File: config.mk
export PLATFORM = asap7
export DESIGN_NAME = temp_digit_split
export DESIGN_NICKNAME = d
export VERILOG_FILES = /design/src/rtl/temp_digit_split_pkg.sv /design/src/rtl/temp_digit_split.sv
export SDC_FILE = /design/constraint.sdc
export NUM_CORES = 1
export LEC_CHECK = 0
export BUFFER_PORTS_ARGS = -buffer_cell BUFx2_ASAP7_75t_R
export CORE_ASPECT_RATIO = 0.8
export CORE_UTILIZATION = 30
export CORNER = BC
export DETAILED_ROUTE_END_ITERATION = 7
export GPL_TIMING_DRIVEN = 0
export SETUP_SLACK_MARGIN = 30.0
export SLEW_MARGIN = 20
export SYNTH_ARGS = -nofsm -noshare
export SYNTH_HDL_FRONTEND = slang
export SYNTH_SLANG_ARGS = --single-unit
File: constraint.sdc
# times in ps, capacitances in fF
create_clock -name clk -period 210 [get_ports clk]
set_input_delay 21 -clock clk [delete_from_list [all_inputs] [get_ports clk]]
set_output_delay 21 -clock clk [all_outputs]
set_load 2 [all_outputs]
File: src/rtl/temp_digit_split_pkg.sv
// Shared display constants: converter state encoding, displayable range defaults
// and the decade step/base used by both this converter and the scanner decode.
package temp_digit_split_pkg;

  typedef enum logic [1:0] {
    StIdle  = 2'd0,
    StCheck = 2'd1,
    StSub   = 2'd2,
    StLoad  = 2'd3
  } split_state_e;

  localparam int unsigned T_MIN_DEF = 20;
  localparam int unsigned T_MAX_DEF = 59;
  localparam int unsigned DEC_STEP  = 10;
  // dec = tens - DEC_BASE; the scanner adds it back when decoding.
  localparam int unsigned DEC_BASE  = 2;

endpackage

File: src/rtl/temp_digit_split.sv
// Clamps a binary temperature sample and splits it into unit digit and tens-minus-2 code
// by repeated subtraction. Optional macro TEMP_SPLIT_PEND_EN keeps one pending sample.
module temp_digit_split
  import temp_digit_split_pkg::*;
#(
  parameter int unsigned TEMP_W = 6,
  parameter int unsigned T_MIN  = T_MIN_DEF,
  parameter int unsigned T_MAX  = T_MAX_DEF
) (
  input  logic              clk,
  input  logic              rst_n,
  input  logic [TEMP_W-1:0] temp,
  input  logic              temp_vld,
  output logic [4:0]        uni,
  output logic [1:0]        dec,
  output logic              range_err,
  output logic              busy,
  output logic              done
);

  localparam logic [TEMP_W-1:0] TMinW  = TEMP_W'(T_MIN);
  localparam logic [TEMP_W-1:0] TMaxW  = TEMP_W'(T_MAX);
  localparam logic [TEMP_W-1:0] TSpanW = TEMP_W'(T_MAX - T_MIN);
  localparam logic [TEMP_W-1:0] StepW  = TEMP_W'(DEC_STEP);

  if (T_MAX < T_MIN || T_MAX - T_MIN > 39) begin : g_range_check
    $error("temp_digit_split: T_MAX - T_MIN must be in 0..39");
  end

  split_state_e      state;
  logic [TEMP_W-1:0] work;
  logic [1:0]        tens;
  logic              err;

`ifdef TEMP_SPLIT_PEND_EN
  logic [TEMP_W-1:0] pend;
  logic              pend_vld;
`endif

  always_ff @(posedge clk or negedge rst_n) begin
    if (!rst_n) begin
      state     <= StIdle;
      work      <= '0;
      tens      <= '0;
      err       <= 1'b0;
      uni       <= '0;
      dec       <= '0;
      range_err <= 1'b0;
      busy      <= 1'b0;
      done      <= 1'b0;
`ifdef TEMP_SPLIT_PEND_EN
      pend      <= '0;
      pend_vld  <= 1'b0;
`endif
    end else begin
      done <= 1'b0;
`ifdef TEMP_SPLIT_PEND_EN
      if (temp_vld && state != StIdle) begin
        pend     <= temp;
        pend_vld <= 1'b1;
      end
`endif
      unique case (state)
        StIdle: begin
          if (temp_vld) begin
            work  <= temp;
            busy  <= 1'b1;
            state <= StCheck;
          end
        end
        StCheck: begin
          if (work < TMinW) begin
            work <= '0;
            err  <= 1'b1;
          end else if (work > TMaxW) begin
            work <= TSpanW;
            err  <= 1'b1;
          end else begin
            work <= work - TMinW;
            err  <= 1'b0;
          end
          tens  <= '0;
          state <= StSub;
        end
        StSub: begin
          if (work >= StepW) begin
            work <= work - StepW;
            tens <= tens + 2'd1;
          end else begin
            state <= StLoad;
          end
        end
        StLoad: begin
          uni       <= {1'b0, work[3:0]};
          dec       <= tens;
          range_err <= err;
          done      <= 1'b1;
`ifdef TEMP_SPLIT_PEND_EN
          // A strobe landing in this very cycle is newer than anything pending.
          if (temp_vld) begin
            work     <= temp;
            pend_vld <= 1'b0;
            state    <= StCheck;
          end else if (pend_vld) begin
            work     <= pend;
            pend_vld <= 1'b0;
            state    <= StCheck;
          end else begin
            busy  <= 1'b0;
            state <= StIdle;
          end
`else
          busy  <= 1'b0;
          state <= StIdle;
`endif
        end
        default: begin
          busy  <= 1'b0;
          state <= StIdle;
        end
      endcase
    end
  end

endmodule

* Yosys cells after proc, flatten, opt, wreduce, memory -nomap -nowiden
Index checks and enable logic that the tools add are counted.
Operators by class: equality and inequality tests 6, magnitude comparators 3, add/subtract/negate cells 3, muxes and demuxes 15, reduce and logical (&&, ||, !) cells 8
Operators by type and width (number):
- $mux W6 | 4
- $pmux W6 S3 | 1
- $pmux W2 S4 | 1
- $ge A6 B4 Y1 const B | 1
- $gt A6 B6 Y1 const B | 1
- $lt A6 B5 Y1 const B | 1
- $mux W2 | 3
- $ne A2 B2 Y1 const B | 3
- $reduce_and A2 Y1 | 3
- $sub A6 B4 Y6 const B | 1
- $sub A6 B5 Y6 const B | 1
- $eq A2 B2 Y1 const B | 2
- $mux W1 | 4
- $pmux W2 S2 | 1
- $reduce_bool A2 Y1 | 2
- $reduce_and A3 Y1 | 1
- $reduce_bool A3 Y1 | 1
- $add A2 B1 Y2 const B | 1
- $eq A2 B1 Y1 const B | 1
- $logic_not A2 Y1 | 1
- $pmux W1 S2 | 1
Storage, ports and cells: output and inout bits 10, register bits 20, input bits 9, logic and storage cells 44

* Longest topological paths before layout
Gate-level depths: netlist of run 1.
word-level depth 4, gate-level depth with buffers 6, gate-level depth less buffers 6

* Least setup slack after synthesis of run 1
OpenSTA, ideal clock, no wires.
path kind register to register, start reg work[2], end reg work[1], arrival time 157.1 ps, clock period less this slack 171.8 ps, slack 38.2 ps, setup time 14.8 ps, data required time 195.2 ps, buffers on the path 1, stages on the path, launching flop included 7, cells stage by stage DFFASRHQNx1 > BUFx6f > AND2x4 > OA21x2 > OR3x2 > OA211x2 > NOR2x2
Between the ends: longest elaborated chain between the ends 4, elaborated cells between the ends (all ways) 8, classes of those cells order compare: 3; eq/ne: 1; mux: 3; reduce/logical: 1
RTL lines:
- from (decl) | line temp_digit_split.sv:31 | logic [TEMP_W-1:0] work;
- from (signal assigned) | line temp_digit_split.sv:66 | work <= temp;
- from (signal assigned) | line temp_digit_split.sv:76 | work <= TSpanW;
- from (signal assigned) | line temp_digit_split.sv:79 | work <= work - TMinW;
- $gt A6 B6 Y1 | line temp_digit_split.sv:75 | end else if (work > TMaxW) begin
- $mux W6 | line temp_digit_split.sv:75
- $mux W6 | line temp_digit_split.sv:72 | if (work < TMinW) begin
- $pmux W6 S3 | line temp_digit_split.sv:63 | unique case (state)
Several ways; a longest one is shown, not always the timed one. A chain may end at the register's enable or synchronous reset.

* Worst setup path after layout of run 1
Same ends and word-level chain as after synthesis.

==> results of run 1 <==
==> critical path, cell delays in order (launching register included) <==
cell and delay (ps):
DFFASRHQNx1 46, BUFx6f 17, AND2x4 16, OA21x2 18
OR3x2 28, OA211x2 32, NOR2x2 7
==> what timing repair did <==
| action | 4_1_cts | 5_1_grt |
|---|---|---|
| endpoints found under the setup margin | 1 | 2 |
| pin swaps | 1 | 4 |
| resized for setup | 0 | 1 |
| setup buffers | 0 | 6 |
| hold endpoints to repair | 21 | 2 |
| hold buffers | 2 | 1 |
==> registers in the layout, indices dropped and copies added (netlist names) <==
| register | flops |
|---|---|
| dec | 2 |
| range_err | 1 |
| state | 2 |
| done | 1 |
| tens | 2 |
| work | 6 |
| err | 1 |
| uni | 4 |
| busy | 1 |
==> power breakdown <==
part,internal [µW],switching [µW],total [µW]
sequential,248,42.6,290
clock,22.3,49.8,72.1
combinational,347,331,678
total,617,424,1040
==> cell families after synthesis <==
logic type | synth area share [%]
AOI/OAI and AO/OA | 24.6
other | 0.489
xor gates and xnor gates | 2.69
adders and majority gates | 0.734
buffers and inverters | 10.4
DFF | 42.4
and+or+nand+nor | 18.6
==> routing by layer <==
layer | vias up | track usage (%) | wire length (µm)
M1 | 500 | - | -
M2 | 714 | 11.2 | 151
M3 | 58 | 7.58 | 146
M4 | 12 | 1.89 | 25
M5 | 0 | 0.962 | 10
M6 | 0 | 0 | 0
M7 | - | 0 | 0
==> path summary, 6_finish.rpt <==
path / slack (ps) / depth (start not counted) / endpoint / from
worst max-delay path: 32 / 6 / work[1] / work[2]
worst min-delay path: 8 / 4 / work[3] / temp[3]
worst max register to register: 32 / 6 / work[1] / work[2]
worst min register to register: 43 / 1 / work[0] / work[0]
max in group asynchronous: 181 / 3 / work[0] / rst_n
min in group asynchronous: 11 / 3 / work[5] / rst_n
==> final cells by class <==
class | instances | area [µm²] | share of cell area, %
tie | 21 | 0.919 | 4.09
multi-input combinational | 77 | 8.34 | 37.1
sequential | 20 | 7.58 | 33.8
buffer | 8 | 0.904 | 4.03
inverter | 22 | 0.977 | 4.35
clock buffer | 3 | 0.219 | 0.974
clock inverter | 1 | 0.0729 | 0.325
tap | 50 | 1.46 | 6.49
timing repair buffer | 26 | 1.98 | 8.83
==> cells in the final DEF, fill, tap and decap left out, types with 2 or more instances in the layout <==
master and instances:
XNOR2x2 2, AND3x1 4, BUFx3 8, OR4x1 2
BUFx2 25, OA211x2 6, NAND2x1 12, AO21x2 3
DFFASRHQNx1 20, BUFx6f 4, AOI21x1 4, INVx1 21
OA21x2 11, TIEHIx1 20, OAI21x1 3, AND2x2 4
OR3x1 3, AO21x1 8
==> stage by stage <==
step / util, % / hold WS [ps] / area, µm² / setup slack, ps / total power, µW
after floorplan: - / 4.10 / 18.7 / 38.2 / 850
after global placement: 36.9 / 31.2 / 21.4 / 32.8 / 938
after detailed placement: 36.9 / 31.3 / 21.4 / 33.2 / 938
after CTS: 37.7 / 0.792 / 21.8 / 30.1 / 1010
after global routing: 38.7 / 7.39 / 22.5 / 29.6 / 1080
final: 38.7 / 7.90 / 22.5 / 32.4 / 1040
==> results.cfg, run 1 <==
[run_status]
outcome = complete, no violations

[yosys]
syn_area_per_cell_um2 = 0.139
ys.flop_type = DFFASRHQNx1
synth_top_cell_area_share_pct = 42.4
synth.distinct_cells = 35
synthCells = 129
yosys_register_bits = 20
synth.area.top_cells = DFFASRHQNx1 42%, OA21x2 6.3%, NAND2x1 5.9%
yosysWarnings = 1
synth.cells.most_frequent = 21 x INVx1, 20 x DFFASRHQNx1, 12 x NAND2x1
async_flop_share_pct = 100
synth_top_cell_by_area = DFFASRHQNx1
seq_area_frac_synth_pct = 42.4
synth_most_common_cell = INVx1
netlist_area_um2 = 17.9

[grt]
grt_pass1_wl_um = 520
grt_start_max_net_pins = 21
track_usage_pct = 4.43
first_global_vias = 1084
gr-total-overflow = 0

[sta]
skew_ps = 2.86
rsz0062_at_grt = true
max_freq_ghz = 5.63
tns_ps = 0
worstMarginPinSlew_ps = 66.0
setup_viol = 0
fin_crit_sh_pct = 84.6
relSlewSlack_pct = 79.4
finalMaxSlewViolations = 0
hold_viol = 0
min_period_ps = 178

[clocking]
cts-htree-levels = 1
clk_pin_slew_ps = 28
cts_tree = done
clock_latency_ps = 36
root_buffer = BUFx2
cts_made_buffers = 3
cts_buffer_depth = 2
cts_sinks = 20

[cells_and_area]
final_nets = 188
n_antenna_cell = 0
layoutNonFillerInstCount = 228
synthToLayoutAreaGrowth_pct = 25.6
fillCellCount = 304
drive_gt1_share_pct = 41.0

[worst_hold_path]
hp-class = in -> reg

[critical_path]
cp.required_ps = 234
end_kind = flip-flop
critPathKind = reg -> reg
crit_fanout = 7
critPathArrivalTime_ps = 201
critPathLaunchType = flip-flop

[drt]
routed_via_density = 5.63
first_pass_iters = 3
totalWireLength_um = 334
drc = 0
final_antenna_net_count = 0
drtIter0Drc = 22
wl_per_cell_um = 1.46
vias = 1284

[place]
post-dp-hpwl_um = 238
place_inst = 215
place_congestion = 0.499
io_buffers = 17

[die]
die_x_um = 10.6
die_y_um = 8.90
die_area_um2 = 94.6
initial_core_util_pct = 30.8
rows = 25
pin_count = 19
core_um2 = 58.0

[power_and_ir_drop]
power_per_cell_area_mw_per_mm2 = 46300
p_leak_uw = 0.0112
ir_drop_mv = 6.86

[flow_run]
cap_violations = 0
Power figures use the tool's default switching activity.
==> run 2: changes to the inputs <==
ABC_AREA = 1   (was default)
clock period = 161 ps   (was 210 ps; I/O delays follow)
==> results.cfg, run 2 <==
[run_status]
outcome = complete, no violations

[drt]
totalWireLength_um = 362
drc = 0
routed_via_density = 5.07
m3WireLength_um = 164
final_antenna_net_count = 0
first_pass_iters = 3
vias = 1355
m2Wirelength_um = 159
wl_per_cell_um = 1.36
drtIter0Drc = 14
wl_m4_um = 33

[clocking]
cts_made_buffers = 3
clk_pin_slew_ps = 28
clock_latency_ps = 36
cts_buffer_depth = 2
cts-htree-levels = 1
root_buffer = BUFx2
cts_sinks = 20
cts_tree = done

[cells_and_area]
final_cell_mix = 31 x BUFx3, 24 x BUFx2, 20 x DFFASRHQNx1, 20 x TIEHIx1, 17 x NAND2x1
drive_gt1_share_pct = 42.9
n_antenna_cell = 0
utilization_pct = 45.3
reg.largest.list = work x6, uni x4
layout_commonest_cell = BUFx3
synthToLayoutAreaGrowth_pct = 44.8
regMostFlops = work
finalInstanceArea_um2 = 26.8
fillCellCount = 295
final_nets = 227
largest_register_ff_count = 6

[yosys]
synth_comb_area_leader = simple AND/OR/NAND/NOR gates
synth.area.top_cells = DFFASRHQNx1 41%, NAND2x1 8.5%, NOR2x1 8.5%
synth_compound_area_share_pct = 19.4
yosysWarnings = 1
synthCells = 137
netlist_area_um2 = 18.5
synth_most_common_cell = DFFASRHQNx1
yosys_register_bits = 20
synthSimpleGateAreaFrac_pct = 27.4
synth.cells.most_frequent = 20 x DFFASRHQNx1, 18 x INVx1, 18 x NAND2x1, 18 x NOR2x1, 13 x OAI21x1
seq_area_frac_synth_pct = 41.0
synth.distinct_cells = 23
ys.flop_type = DFFASRHQNx1
synth-adder-area-share_pct = 0
async_flop_share_pct = 100
synth_top_cell_area_share_pct = 41.0
syn_area_per_cell_um2 = 0.135
synth_top_cell_by_area = DFFASRHQNx1
synth_xor_area_share_pct = 2.60

[grt]
grt_pass1_wl_um = 570
first_global_vias = 1204
grt_util_m2_pct = 11.2
gr-total-overflow = 0
grt_start_max_net_pins = 21
use_m4_pct = 2.18
grt_util_m3_pct = 8.91
track_usage_pct = 4.72
grt-busiest-layer = M2

[die]
die_y_um = 9.02
die_x_um = 10.8
rows = 25
pin_count = 19
core_um2 = 59.0
initial_core_util_pct = 31.3
die_area_um2 = 97.2

[sta]
fin_crit_sh_pct = 99.9
setup_viol = 0
rsz0062_at_grt = true
fin_ws_ps = 0.165
skew_ps = 2.95
tns_ps = 0
min_period_ps = 161
hold_viol = 0
max_freq_ghz = 6.22
worstMarginPinSlew_ps = 67.6
relSlewSlack_pct = 78.9
finalMaxSlewViolations = 0

[flow_run]
cap_violations = 0

[place]
io_buffers = 17
place_congestion = 0.495
placed_area_um2 = 22.1
post-dp-hpwl_um = 243
dpl_worst_slack_ps = -9.52

[critical_path]
critPathLaunchType = flip-flop
end_kind = flip-flop
critPathArrivalTime_ps = 184
cp.required_ps = 184
crit_fanout = 7
critPathKind = reg -> reg

[power_and_ir_drop]
p_leak_uw = 0.0144
ir_drop_mv = 14.5
power_per_cell_area_mw_per_mm2 = 60500

[worst_hold_path]
hp-class = in -> reg
run 2: cell count changes in the layout (fill, tap and decap cells not counted), moves of 4 or more:
cell and delta:
BUFx3 +23, NOR2x1 +13, OAI21x1 +10, OA21x2 -9, NOR2x2 +6, OA211x2 -6, BUFx6f +5, INVx1 -5
NAND2x1 +5, AO21x1 +4, NAND2x2 +4
run 2: worst max-delay path, cell delays in order, from the launching register on:
cell and delay (ps):
DFFASRHQNx1 46, BUFx6f 18, NAND2x2 10, AOI21x1 11, AOI21x1 22, NAND2x1 14
BUFx3 16, OAI21x1 8
run 2: cells by family (layout without fill, tap and decap cells):
kind of cell	after synthesis	count (layout)
DFF	20	20
AOI/OAI and AO/OA	34	34
buffers and inverters	28	89
xor gates and xnor gates	3	3
and+or+nand+nor	50	50
other	2	21
run 2: where the power goes:
group          internal (µW)  switching [µW]  leakage, µW
combinational            569             600       0.0120
clock                   29.1            64.5     0.000179
sequential               303            53.9      0.00227
run 2: layer usage:
metal | part of all wire [%] | vias to the layer above
M1 | - | 557
M2 | 44 | 731
M3 | 45 | 60
M4 | 9.1 | 7
M5 | 1.4 | 0
M6 | 0 | 0
M7 | 0 | -
run 2: layout make-up:
| type | count | area, µm² | area share (%) |
|---|---|---|---|
| Buffer | 5 | 0.656 | 2.45 |
| Clock buffer | 3 | 0.219 | 0.817 |
| Clock inverter | 1 | 0.0729 | 0.272 |
| Inverter | 23 | 1.22 | 4.58 |
| Multi-Input combinational cell | 87 | 9.62 | 35.9 |
| Sequential cell | 20 | 7.58 | 28.3 |
| Tap cell | 50 | 1.46 | 5.45 |
| Tie cell | 21 | 0.919 | 3.43 |
| Timing Repair Buffer | 57 | 5.02 | 18.7 |
run 2: timing repair:
action | in CTS | in global routing
hold buffers | 3 | 0
pin swaps | 13 | 14
endpoints found under the hold margin | 21 | 0
gates resized for setup | 9 | 6
cloned | 1 | 0
setup endpoints to repair | 19 | 16
setup buffers | 25 | 11
run 2: final timing paths:
path / startpoint / end / slack [ps] / cells after the start
worst max-delay path: work[2] / tens[1] / 0.2 / 7
worst min-delay path: temp[0] / work[0] / 1 / 4
max in group asynchronous: rst_n / work[5] / 137 / 3
worst min register to register: busy / busy / 47 / 2
worst max register to register: work[2] / tens[1] / 0.2 / 7
min in group asynchronous: rst_n / work[2] / 9 / 3
run 2: metrics by stage:
step	cells	hold slack, ps	power, µW
global route	267	1.25	1680
finish	267	1.25	1620
floorplan	156	-0.803	1100
detailed placement	223	27.1	1210
global placement	223	27.1	1210
CTS	256	1.32	1520
